**config.mk**
```make
export PLATFORM = asap7
export DESIGN_NAME = deferred_step_batcher
export DESIGN_NICKNAME = d
export VERILOG_FILES = /design/src/rtl/deferred_step_batcher.sv
export SDC_FILE = /design/constraint.sdc
export NUM_CORES = 1
export LEC_CHECK = 0
export ABC_AREA = 1
export BUFFER_PORTS_ARGS = -buffer_cell BUFx2_ASAP7_75t_R
export CAP_MARGIN = 30
export CORE_ASPECT_RATIO = 1.25
export CORE_MARGIN = 1
export CORE_UTILIZATION = 40
export CORNER = BC
export CTS_CLUSTER_SIZE = 20
export DETAILED_ROUTE_END_ITERATION = 7
export MAX_ROUTING_LAYER = M5
export PLACE_DENSITY_LB_ADDON = 0.12
export SLEW_MARGIN = 0
export SYNTH_ARGS = -nofsm -noshare
export SYNTH_HDL_FRONTEND = slang
export SYNTH_SLANG_ARGS = --single-unit
export TNS_END_PERCENT = 20
```
**constraint.sdc**
```tcl
# times in ps, capacitances in fF
create_clock -name clock -period 840 [get_ports clock]
set_clock_uncertainty 15 [all_clocks]
set_input_delay 126 -clock clock [delete_from_list [all_inputs] [get_ports clock]]
set_output_delay 126 -clock clock [all_outputs]
set_load 5 [all_outputs]
```
**src/rtl/deferred_step_batcher.sv**
```systemverilog
// Batches per-core difftest step counts into valid/ready requests for the host nstep bridge,
// firing on threshold, timeout, flush or first error result, and latching a sticky result.
module deferred_step_batcher #(
    parameter int NUM_CORES       = 1,
    parameter int STEP_WIDTH      = 8,
    parameter int ACC_WIDTH       = 16,
    parameter int BATCH_THRESHOLD = 64,
    parameter int TIMEOUT_CYCLES  = 256,
    parameter int RESULT_WIDTH    = 8
) (
    input  logic                            clock,
    input  logic                            reset,
    input  logic [NUM_CORES*STEP_WIDTH-1:0] step,
    input  logic                            flush,
    input  logic                            result_valid,
    input  logic [RESULT_WIDTH-1:0]         result_data,
    output logic                            nstep_valid,
    input  logic                            nstep_ready,
    output logic [NUM_CORES*ACC_WIDTH-1:0]  nstep_count,
    output logic [RESULT_WIDTH-1:0]         simv_result,
    output logic                            acc_overflow,
    output logic                            pending
);

    localparam int TMR_W = (TIMEOUT_CYCLES < 1) ? 1 : $clog2(TIMEOUT_CYCLES + 1);
    localparam int ACC_W1 = ACC_WIDTH + 1;
    localparam logic [TMR_W-1:0]  TMR_MAX = TMR_W'(TIMEOUT_CYCLES);
    localparam logic [ACC_WIDTH:0] THR    = ACC_W1'(BATCH_THRESHOLD);

    typedef enum logic [0:0] {
        ST_IDLE = 1'b0,
        ST_PEND = 1'b1
    } state_t;

    state_t                              r_state;
    state_t                              w_state_next;
    logic [NUM_CORES-1:0][ACC_WIDTH-1:0] r_acc;
    logic [NUM_CORES-1:0][ACC_WIDTH-1:0] w_acc_next;
    logic [NUM_CORES-1:0][ACC_WIDTH-1:0] r_count;
    logic [NUM_CORES-1:0]                w_clamp;
    logic [NUM_CORES-1:0]                w_thr_hit;
    logic [TMR_W-1:0]                    r_timer;
    logic [RESULT_WIDTH-1:0]             r_result;
    logic                                r_overflow;
    logic                                r_pending;
    logic                                w_err_new;
    logic                                w_timeout;
    logic                                w_trigger;
    logic                                w_snapshot;

    // Per-core saturating accumulator; a snapshot restarts it from this cycle's step.
    generate
        for (genvar gi = 0; gi < NUM_CORES; gi++) begin : g_core
            logic [ACC_WIDTH:0] w_step_ext;
            logic [ACC_WIDTH:0] w_sum;

            assign w_step_ext     = {{(ACC_WIDTH - STEP_WIDTH + 1){1'b0}},
                                     step[gi*STEP_WIDTH +: STEP_WIDTH]};
            assign w_sum          = {1'b0, r_acc[gi]} + w_step_ext;
            assign w_clamp[gi]    = w_sum[ACC_WIDTH] && !w_snapshot;
            assign w_thr_hit[gi]  = ({1'b0, r_acc[gi]} >= THR);
            assign w_acc_next[gi] = w_snapshot       ? w_step_ext[ACC_WIDTH-1:0] :
                                    w_sum[ACC_WIDTH] ? {ACC_WIDTH{1'b1}} :
                                                       w_sum[ACC_WIDTH-1:0];
            assign nstep_count[gi*ACC_WIDTH +: ACC_WIDTH] = r_count[gi];
        end
    endgenerate

    // A result only counts as new while no nonzero result has been latched yet.
    assign w_err_new = result_valid && (result_data != '0) && (r_result == '0);
    assign w_timeout = (r_timer >= TMR_MAX);
    assign w_trigger = (|w_thr_hit) || (r_pending && (w_timeout || flush || w_err_new));

    always_comb begin
        w_state_next = r_state;
        w_snapshot   = 1'b0;
        case (r_state)
            ST_IDLE: begin
                if (w_trigger) begin
                    w_state_next = ST_PEND;
                    w_snapshot   = 1'b1;
                end
            end
            ST_PEND: begin
                if (nstep_ready) begin
                    w_state_next = ST_IDLE;
                end
            end
            default: w_state_next = ST_IDLE;
        endcase
    end

    always_ff @(posedge clock) begin
        if (reset) begin
            r_state   <= ST_IDLE;
            r_acc     <= '0;
            r_count   <= '0;
            r_pending <= 1'b0;
        end else begin
            r_state   <= w_state_next;
            r_acc     <= w_acc_next;
            r_pending <= |w_acc_next;
            if (w_snapshot) begin
                r_count <= r_acc;
            end
        end
    end

    always_ff @(posedge clock) begin
        if (reset) begin
            r_timer    <= '0;
            r_result   <= '0;
            r_overflow <= 1'b0;
        end else begin
            if (w_snapshot) begin
                r_timer <= '0;
            end else if (!w_timeout) begin
                r_timer <= r_timer + 1'b1;
            end
            if (w_err_new) begin
                r_result <= result_data;
            end
            if (|w_clamp) begin
                r_overflow <= 1'b1;
            end
        end
    end

    assign nstep_valid  = (r_state == ST_PEND);
    assign simv_result  = r_result;
    assign acc_overflow = r_overflow;
    assign pending      = r_pending;

endmodule

```
After elaboration in Yosys (flattened, before gate mapping)
Index checks and enable logic that the tools add are counted.
{"block": "totals", "romBits": 0, "memories": 0, "regBits": 52, "inputBits": 21, "output_inout_bits": 27, "wordCells": 30, "mem_bits_rw": 0, "latchBits": 0}
{"block": "op_classes", "n_addsub": 2, "muxes": 6, "multipliers": 0, "n_eq_ne": 0, "div_mod_pow": 0, "order_cmp": 2, "bitwise": 1, "reduce_logical": 12, "n_shift": 0}
{"cell": "16-bit 2-to-1 mux", "n": 2}
{"cell": "16-bit by 8-bit adder with 17-bit output", "n": 1}
{"cell": "16-bit by 7-bit greater-or-equal comparator with 1-bit output, second input constant", "n": 1}
{"cell": "16-bit OR reduction", "n": 1}
{"cell": "9-bit by 1-bit adder with 9-bit output, second input constant", "n": 1}
{"cell": "9-bit greater-or-equal comparator, second input constant", "n": 1}
{"cell": "8-bit logical NOT", "n": 1}
{"cell": "8-bit nonzero test", "n": 1}
{"cell": "1-bit logical AND", "n": 4}
{"cell": "1-bit logical OR", "n": 3}
{"cell": "1-bit 2-to-1 mux", "n": 3}
{"cell": "1-bit case mux with 2 select lines", "n": 1}
{"cell": "2-bit OR reduction", "n": 1}
{"cell": "1-bit logical NOT", "n": 1}
{"cell": "1-bit inverter", "n": 1}

Logic depth before layout (Yosys ltp)
Gate-level depths: netlist (run 1).
{"block": "logic_depth", "ltp_word": 10, "mapped_depth": 14, "mapped_depth_nobuf": 14}

Least setup slack after synthesis (run 1)
OpenSTA, ideal clock, no wires.
{"block": "synth_path", "path_type": "input-to-reg", "startpoint": "input step[1]", "endpoint": "register r_pending (netlist: pending)", "arrival_ps": 322.5, "path_slack_ps": 487.1, "stages": 12, "required_ps": 809.6, "path_buffers": 0, "setup_ps": 15.4, "path_cell_list": "INVx1 > FAx1 > OAI21x1 > AOI21x1 > NAND2x2 > AOI21x1 > AOI21x1 > NAND2x1 > OAI21x1 > NAND3x1 > NOR2x1 > AOI21x1"}
{"block": "synth_between", "elab_chain_len": 4}
{"item": "start, declared", "line": "13", "rtl": "input logic [NUM_CORES*STEP_WIDTH-1:0] step,"}
{"item": "16-bit by 8-bit adder with 17-bit output", "line": "59", "rtl": "assign w_sum = {1'b0, r_acc[gi]} + w_step_ext;"}
{"item": "16-bit 2-to-1 mux", "line": "63", "rtl": "w_sum[ACC_WIDTH] ? {ACC_WIDTH{1'b1}} :"}
{"item": "16-bit 2-to-1 mux (*)", "line": "62", "rtl": "assign w_acc_next[gi] = w_snapshot ? w_step_ext[ACC_WIDTH-1:0] :"}
{"item": "16-bit OR reduction (*)", "line": "102", "rtl": "r_pending <= |w_acc_next;"}
{"item": "end signal, assigned", "line": "102"}
{"item": "end, declared", "line": "45", "rtl": "logic r_pending;"}
Mark *: on every way between the ends. The rest lies on a longest branch, timed or not.
A chain may end at the register's enable or synchronous reset.

Final worst setup path (run 1)
Ends and elaborated chain as after synthesis.

==> results.sh, run 1 <==
export IMPL_numClockSinks=52
export IMPL_final_common_cell="INVx1"
export IMPL_netlist_area_um2=46.5
export IMPL_gr_total_overflow=0
export IMPL_timing_rr_end="pending"
export IMPL_dp_hpwl_um=714
export IMPL_cts_setup_buffers=0
export IMPL_worstPathCellList="BUFx2 > INVx1 > FAx1 > OAI21x1 > AOI21x1 > NAND2x2 > AOI21x1 > AOI21x1 > NAND2x1 > OAI21x1 > NAND3x1 > NOR2x1 > AOI21x1"
export IMPL_route_m4_wl_um=42
export IMPL_detail_route_first_pass_iterations=3
export IMPL_topRoutingLayerUsed="M5"
export IMPL_grt_max_degree=34
export IMPL_drtIter0Drc=53
export IMPL_syn2layout_area_growth_pct=15.5
export IMPL_power_density_nw_per_um2=10100
export IMPL_avgSynthCellArea_um2=0.114
export IMPL_clk_pin_slew_ps=23
export IMPL_finalCritPeriodShare_pct=41.5
export IMPL_pre_cts_slack_ps=438
export IMPL_die_area_um2=164
export IMPL_fin_nets=477
export IMPL_clock_path_buffers=2
export IMPL_crit_fanout=9
export IMPL_routabilityCongestion=0.546
export IMPL_start_util_pct=40.7
export IMPL_hold_path_end="nstep_count[5]"
export IMPL_io_pins=48
export IMPL_cts_made_buffers=5
export IMPL_period_needed_ps=348
export IMPL_criticalPathCategory="input port to flip-flop"
export IMPL_fp_dieW_um=11.6
export IMPL_clock_fmax_mhz=2870
export IMPL_route_detailed_drc=0
export IMPL_via_count=3157
export IMPL_die_height_um=14.1
export IMPL_synth_cells=407
export IMPL_ir_worst_vdd_mv=2.25
export IMPL_max_stage_delay_ps=42
export IMPL_cp_start_kind="input port"
export IMPL_hold_viol=0
export IMPL_via_per_inst=5.80
export IMPL_cp_slowest_cell="AOI21x1"
export IMPL_regToRegSetupSlack_ps=536
export IMPL_gr_usage_all_layers_pct=8.75
export IMPL_core_area_um2=114
export IMPL_status="completed"
export IMPL_arrival_ps=369
export IMPL_setup_viol=0
export IMPL_wire_per_inst_um=1.60
export IMPL_placementRows=44
export IMPL_min_path_cells=1
export IMPL_drive_gt1_share_pct=29.6
export IMPL_postRouteAntennaNets=0
export IMPL_wl_m3_um=442
export IMPL_power_leakage_nw=33.4
export IMPL_worstHoldPathType="flip-flop to flip-flop"
export IMPL_max_slew_margin_rel_pct=45.8
export IMPL_synth_seq_cells=52
export IMPL_hold_start="nstep_count[5]"
export IMPL_port_buffers=47
export IMPL_ys_seq_area_share_pct=32.6
export IMPL_cts_root_buf="BUFx4"
export IMPL_holdBufCountCts=0
export IMPL_ys_types=26
export IMPL_grt_pass1_wl_um=1420
export IMPL_setup_tns_final_ps=0
export IMPL_layout_setup_ws_ps=492
export IMPL_syn_num_nets=429
export IMPL_finalWirelength_um=871
export IMPL_r2r_start="r_acc[0]"
export IMPL_tightestPinTransition_ps=173
export IMPL_rsz0062_at_grt="no"
export IMPL_worstSetupEndpointType="flip-flop"
export IMPL_crit_top_cell="AOI21x1"
export IMPL_clk_latency_ps=45
export IMPL_cts_tree="done"
export IMPL_r2r_cells=13
export IMPL_grt_pass1_vias=3184
export IMPL_ctsResizeCount=0
export IMPL_htree_levels=2
export IMPL_max_cap_viol_count=0
export IMPL_hold_slack_ps=22.5
export IMPL_layout_common_cells="INVx1 (87), DFFHQNx1 (52), BUFx2 (47)"
export IMPL_ys_warn_count=1
export IMPL_m2_length_um=357
export IMPL_diodes=0
export IMPL_final_max_slew_viol_count=0
export IMPL_critPathRequiredTime_ps=861
## cell type report
cell class	count	area [um^2]
Tap cell	88	2.57
Inverter	89	3.95
Sequential cell	52	15.2
Fill cell	639	60.5
Clock buffer	8	1.50
Timing Repair Buffer	49	3.72
Multi-Input combinational cell	258	26.8
## how the worst max path moves through the flow
stage | start | to | slack, ps
6_report | step[1] | pending | 492
5_1_grt | step[1] | pending | 480
4_1_cts | step[1] | pending | 489
3_5_place_dp | step[1] | pending | 438
3_3_place_gp | result_data[4] | pending | 361
2_1_floorplan | step[1] | pending | 487
## power by group
group          switching [mW]  internal (mW)
sequential             0.0201          0.139
clock                  0.0327         0.0488
combinational           0.178          0.123
total                   0.230          0.311
## sequential cells by signal, indices dropped and copies added, names as in the netlist
register      flops
nstep_count      16
nstep_valid       1
r_timer           9
simv_result       8
acc_overflow      1
r_acc            16
pending           1
## cells by family after synthesis
logic type | after synthesis | share of synthesized area [%]
flops | 52 | 32.6
buf+inv | 97 | 9.79
simple gates | 142 | 28.7
compound gates | 101 | 23.6
fa+ha+maj | 1 | 0.439
xor+xnor | 14 | 4.83
## metal layers
metal / vias to the layer above / GRT usage, %
M6: 0 / -
M2: 1662 / 14.0
M7: - / -
M4: 35 / 1.56
M5: 0 / 2.08
M1: 1362 / -
M3: 98 / 14.8
## Yosys cell counts, drive strengths merged
cell type | instances | area (um^2)
XOR2 | 7 | 1.12
OR4 | 1 | 0.102
OA21 | 31 | 3.16
BUF | 8 | 0.598
OAI22 | 2 | 0.292
AOI21 | 24 | 2.80
XNOR2 | 7 | 1.12
OR3 | 1 | 0.0875
NAND3 | 7 | 1.12
AND3 | 18 | 1.57
AOI22 | 2 | 0.292
NOR2 | 42 | 3.73
AO21 | 16 | 1.40
OAI21 | 25 | 2.92
FA | 1 | 0.204
NAND2 | 39 | 3.53
AND4 | 4 | 0.408
NOR3 | 2 | 0.321
DFFHQN | 52 | 15.2
AO32 | 1 | 0.117
AND2 | 28 | 2.45
INV | 89 | 3.95
## stage by stage
stage / utilization [%] / cell area [um^2] / std cells / total power, mW
floorplan: - / 46.5 / 407 / 0.419
detailed placement: 45.7 / 52.2 / 536 / 0.467
finish: 47.0 / 53.7 / 544 / 0.541
global route: 47.0 / 53.7 / 544 / 0.561
global placement: 45.4 / 51.9 / 534 / 0.461
CTS: 47.0 / 53.7 / 544 / 0.545
## critical path, delay by kind of cell
kind                     cells  cell delay [ps]
adder cells (fa/ha/maj)      1               30
AO/OA/AOI/OAI                6              117
AND/OR/NAND/NOR              4               59
buffers and inverters        2               33
(Power assumes the default switching activity.)
==> inputs of run 2 (changes only) <==
Clock period 840 ps to 310 ps, I/O delays scaled along.
==> run 2 against run 1 <==
Worst setup slack worse by 470 ps. Largest cell class unchanged. Clock power up 140%. Critical path depth unchanged. Count of clock-buffer cells in the layout down 1. Final cell count up 0.92%. Combinational power rose to 2.7 times the previous value. Critical path type is now flip-flop to flip-flop.
==> results.sh, run 2 (same netlist as run 1, synthesis figures left out) <==
export IMPL_postLayoutCellArea_um2=53.7
export IMPL_via_count=3190
export IMPL_grt_pass1_vias=3096
export IMPL_r2r_start="r_acc[0]"
export IMPL_io_pins=48
export IMPL_grt_pass1_wl_um=1440
export IMPL_layout_cells_non_filler=549
export IMPL_tightestPinTransition_ps=70.3
export IMPL_drtIter0Drc=48
export IMPL_cts_tree="done"
export IMPL_fp_dieW_um=11.6
export IMPL_max_cap_viol_count=0
export IMPL_via_per_inst=5.81
export IMPL_cts_root_buf="BUFx4"
export IMPL_hold_path_end="nstep_valid"
export IMPL_final_max_slew_viol_count=0
export IMPL_die_height_um=14.1
export IMPL_min_path_cells=3
export IMPL_r2r_cells=13
export IMPL_place_inst=540
export IMPL_start_util_pct=40.7
export IMPL_setup_tns_final_ps=0
export IMPL_drive_gt1_share_pct=30.4
export IMPL_hold_start="nstep_ready"
export IMPL_core_area_um2=114
export IMPL_fin_nets=482
export IMPL_dpl_cell_area_um2=52.4
export IMPL_cp_start_kind="flip-flop"
export IMPL_wire_per_inst_um=1.58
export IMPL_diodes=0
export IMPL_clock_path_buffers=2
export IMPL_die_area_um2=164
export IMPL_arrival_ps=311
export IMPL_finalWirelength_um=866
export IMPL_power_mw=1.43
export IMPL_clock_fmax_mhz=3470
export IMPL_syn2layout_area_growth_pct=15.6
export IMPL_setup_viol=0
export IMPL_layout_setup_ws_ps=21.6
export IMPL_clk_latency_ps=45
export IMPL_status="completed"
export IMPL_gr_total_overflow=0
export IMPL_regToRegSetupSlack_ps=22
export IMPL_pre_cts_slack_ps=4.58
export IMPL_htree_levels=2
export IMPL_period_needed_ps=288
export IMPL_dp_hpwl_um=720
export IMPL_crit_fanout=8
export IMPL_ir_worst_vdd_mv=6.66
export IMPL_critPathRequiredTime_ps=333
export IMPL_placementRows=44
export IMPL_numClockSinks=52
export IMPL_timing_rr_end="pending"
export IMPL_gr_usage_all_layers_pct=8.80
export IMPL_layout_common_cells="INVx1 (87), DFFHQNx1 (52), BUFx2 (48)"
export IMPL_rsz0062_at_grt="no"
export IMPL_max_slew_margin_rel_pct=78.0
export IMPL_clk_pin_slew_ps=22
export IMPL_route_detailed_drc=0
export IMPL_port_buffers=47
export IMPL_finalCritPeriodShare_pct=93.0
export IMPL_criticalPathCategory="flip-flop to flip-flop"
export IMPL_power_leakage_nw=33.4
export IMPL_worstSetupEndpointType="flip-flop"
export IMPL_postRouteAntennaNets=0
export IMPL_routabilityCongestion=0.542
export IMPL_grt_max_degree=34
export IMPL_final_common_cell="INVx1"
export IMPL_worstHoldPathType="input port to flip-flop"
export IMPL_cts_made_buffers=5
export IMPL_power_density_nw_per_um2=26700
export IMPL_detail_route_first_pass_iterations=2
export IMPL_hold_viol=0
export IMPL_cts_setup_buffers=0
==> run 2: what timing repair did <==
action	4_1_cts	5_1_grt
hold buffers	1	0
hold endpoints to repair	1	0
setup endpoints to repair	0	0
gates resized for setup	0	0
==> run 2: power breakdown <==
part           total [mW]  internal, mW  switching, mW
Combinational       0.810         0.330          0.481
Clock               0.192         0.105         0.0871
Sequential          0.432         0.378         0.0541
Total                1.43         0.813          0.622
==> run 2: metal layers <==
layer	vias to the layer above	wire, um	track usage [%]
M1	1372	-	-
M2	1683	371	15.1
M3	105	425	14.1
M4	30	42	1.54
M5	0	27	2.03
M6	0	0	-
M7	-	0	-
==> run 2: layout make-up <==
| cell class | instances | area (um^2) |
|---|---|---|
| fill | 640 | 60.5 |
| timing repair buffer | 54 | 4.02 |
| clock buffer | 7 | 1.18 |
| multi-input combinational | 258 | 26.8 |
| clock inverter | 1 | 0.0729 |
| tap | 88 | 2.57 |
| inverter | 89 | 3.95 |
| sequential | 52 | 15.2 |
==> run 2: worst max-delay path, stage by stage, from the launching register on <==
cell	delay [ps]
DFFHQNx1	37
INVx1	18
NAND2x1	17
FAx1	29
OAI21x1	14
AOI21x1	23
NAND2x2	13
AOI21x1	36
INVx3	18
NAND3x1	18
OAI21x1	10
NAND2x1	10
NOR2x1	11
AOI21x1	9
==> run 2: worst max-delay path by stage <==
| stage | startpoint | endpoint |
|---|---|---|
| 4_1_cts | r_acc[0] | pending |
| 2_1_floorplan | r_acc[0] | pending |
| 6_report | r_acc[0] | pending |
| 5_1_grt | r_acc[0] | pending |
| 3_3_place_gp | step[1] | pending |
| 3_5_place_dp | step[1] | pending |
==> run 2: metrics by stage <==
step	hold WS [ps]	util, %
final	5.39	47.0
after global routing	4.97	47.0
after CTS	4.85	47.0
after detailed placement	21.7	45.9
after global placement	22.4	45.9
after floorplan	20.1	-
==> inputs of run 3 (changes only) <==
Settings changed: CORE_MARGIN 1 to 1.2.
==> run 3 against run 2 <==
Wire length up 1.4%. Register-to-register slack improved by 10 ps. Fmax grew 3.6%. Critical path depth rose by 1. Final area is 0.68% higher. Die area is 6.4% higher. Worst setup slack better by 10 ps. Critical endpoint unchanged. Largest cell class unchanged. Highest routed layer unchanged.
==> results.sh, run 3 (same netlist as run 1, synthesis figures left out) <==
export IMPL_status="completed"
export IMPL_cp_slowest_cell="DFFHQNx1"
export IMPL_crit_top_cell="AOI21x1"
export IMPL_clock_path_buffers=2
export IMPL_clock_fmax_mhz=3590
export IMPL_hold_slack_ps=5.13
export IMPL_postRouteAntennaNets=0
export IMPL_numClockSinks=52
export IMPL_r2r_cells=14
export IMPL_postLayoutCellArea_um2=54.1
export IMPL_worstPathCellList="INVx1 > NAND2x1 > FAx1 > OAI21x1 > AOI21x1 > NAND2x2 > AOI21x1 > BUFx3 > AOI21x1 > NAND2x1 > OAI21x1 > NAND3x1 > NOR2x1 > AOI21x1"
export IMPL_final_common_cell="INVx1"
export IMPL_diodes=0
export IMPL_clk_latency_ps=46
export IMPL_path_depth=14
export IMPL_crit_start="r_acc[0]"
export IMPL_power_mw=1.44
export IMPL_path_buf_inv=2
export IMPL_fp_dieW_um=12.0
export IMPL_timing_rr_end="pending"
export IMPL_regToRegSetupSlack_ps=32
export IMPL_max_slew_margin_rel_pct=56.5
export IMPL_route_detailed_drc=0
export IMPL_power_leakage_nw=33.5
export IMPL_setup_viol=0
export IMPL_placementRows=44
export IMPL_fin_nets=484
export IMPL_max_cap_viol_count=0
export IMPL_dpl_cell_area_um2=52.6
export IMPL_clk_pin_slew_ps=23
export IMPL_port_buffers=47
export IMPL_crit_path_end="pending"
export IMPL_hold_viol=0
export IMPL_wl_m3_um=434
export IMPL_dp_hpwl_um=737
export IMPL_grt_pass1_wl_um=1450
export IMPL_drtIter0Drc=28
export IMPL_layout_common_cells="INVx1 (87), DFFHQNx1 (52), BUFx2 (48)"
export IMPL_die_area_um2=174
export IMPL_ctsResizeCount=0
export IMPL_period_needed_ps=278
export IMPL_start_util_pct=40.9
export IMPL_route_m4_wl_um=43
export IMPL_nFillCells=666
export IMPL_max_stage_delay_ps=37
export IMPL_cts_setup_buffers=0
export IMPL_rsz0062_at_grt="no"
export IMPL_cts_root_buf="BUFx4"
export IMPL_m2_length_um=376
export IMPL_cts_tree="done"
export IMPL_power_density_nw_per_um2=26600
export IMPL_r2r_start="r_acc[0]"
export IMPL_final_max_slew_viol_count=0
export IMPL_cp_start_kind="flip-flop"
export IMPL_criticalPathCategory="flip-flop to flip-flop"
export IMPL_worstHoldPathType="input port to flip-flop"
export IMPL_core_area_um2=114
export IMPL_die_height_um=14.5
export IMPL_grt_pass1_vias=3104
export IMPL_tightestPinTransition_ps=139
export IMPL_gr_usage_all_layers_pct=8.28
export IMPL_syn2layout_area_growth_pct=16.4
export IMPL_final_util_pct=47.6
export IMPL_crit_fanout=6
export IMPL_htree_levels=2
export IMPL_detail_route_first_pass_iterations=3
export IMPL_worstSetupEndpointType="flip-flop"
export IMPL_ir_worst_vdd_mv=6.16
export IMPL_finalCritPeriodShare_pct=89.8
export IMPL_wire_per_inst_um=1.59
export IMPL_gr_total_overflow=0
export IMPL_critPathTopFamily="compound AO/OA/AOI/OAI gates"
export IMPL_critPathRequiredTime_ps=333
export IMPL_routabilityCongestion=0.555
export IMPL_cts_made_buffers=5
export IMPL_grt_max_degree=29
export IMPL_io_pins=48
export IMPL_drive_gt1_share_pct=30.7
export IMPL_via_count=3153
export IMPL_via_per_inst=5.72
export IMPL_arrival_ps=302
export IMPL_finalWirelength_um=878
export IMPL_setup_tns_final_ps=0
-- run 3: cell types whose count changed in the layout (fill, tap and decap cells not counted), sizes merged --
cell     before  now
BUF          61   62
CKINVDC       0    1
-- run 3: metrics by stage --
stage / worst slack (ps) / cells
after CTS: 33.0 / 551
after floorplan: 31.2 / 407
after detailed placement: 17.0 / 542
after global routing: 17.0 / 551
final: 31.6 / 551
after global placement: 18.8 / 542
-- run 3: final cells by class --
cell class | instances | area (um^2) | area share [%]
repair buffers | 56 | 4.26 | 7.87
inverters | 89 | 3.95 | 7.31
multi-input cells | 258 | 26.8 | 49.5
flip-flops and latches | 52 | 15.2 | 28.0
well taps | 88 | 2.57 | 4.75
clock inverters | 2 | 0.437 | 0.809
clock buffers | 6 | 0.948 | 1.75
-- run 3: power breakdown --
| group | switching, mW | internal, mW |
|---|---|---|
| clock | 0.0947 | 0.0883 |
| sequential | 0.0548 | 0.378 |
| combinational | 0.482 | 0.339 |
-- run 3: worst min-delay path by stage --
stage / start / end / depth (start not counted) / slack (ps)
floorplan: nstep_count[4] / nstep_count[4] / 1 / 20
global placement: nstep_count[4] / nstep_count[4] / 1 / 21
detailed placement: nstep_count[5] / nstep_count[5] / 1 / 21
CTS: nstep_ready / nstep_valid / 3 / 4
global route: nstep_ready / nstep_valid / 3 / 4
finish: nstep_ready / nstep_valid / 3 / 5
-- run 3: worst register-to-register path, delay by kind of cell (launching register included) --
kind | cells | stage delay (ps)
AO/OA/AOI/OAI | 6 | 79
buffers and inverters | 2 | 40
adder cells (fa/ha/maj) | 1 | 30
AND/OR/NAND/NOR | 5 | 71
flip-flops | 1 | 37
-- run 3: metal layers --
metal | vias to the layer above | global-route usage (%) | share of wire, %
M1 | 1376 | - | -
M2 | 1654 | 14.1 | 43
M3 | 95 | 13.3 | 49
M4 | 28 | 1.46 | 4.9
M5 | 0 | 1.96 | 2.7
M6 | 0 | - | 0
M7 | - | - | 0
-- run 3: timing repair --
item,in CTS,in global routing
hold endpoints to repair,1,0
hold buffers,1,0
setup endpoints to repair,0,0
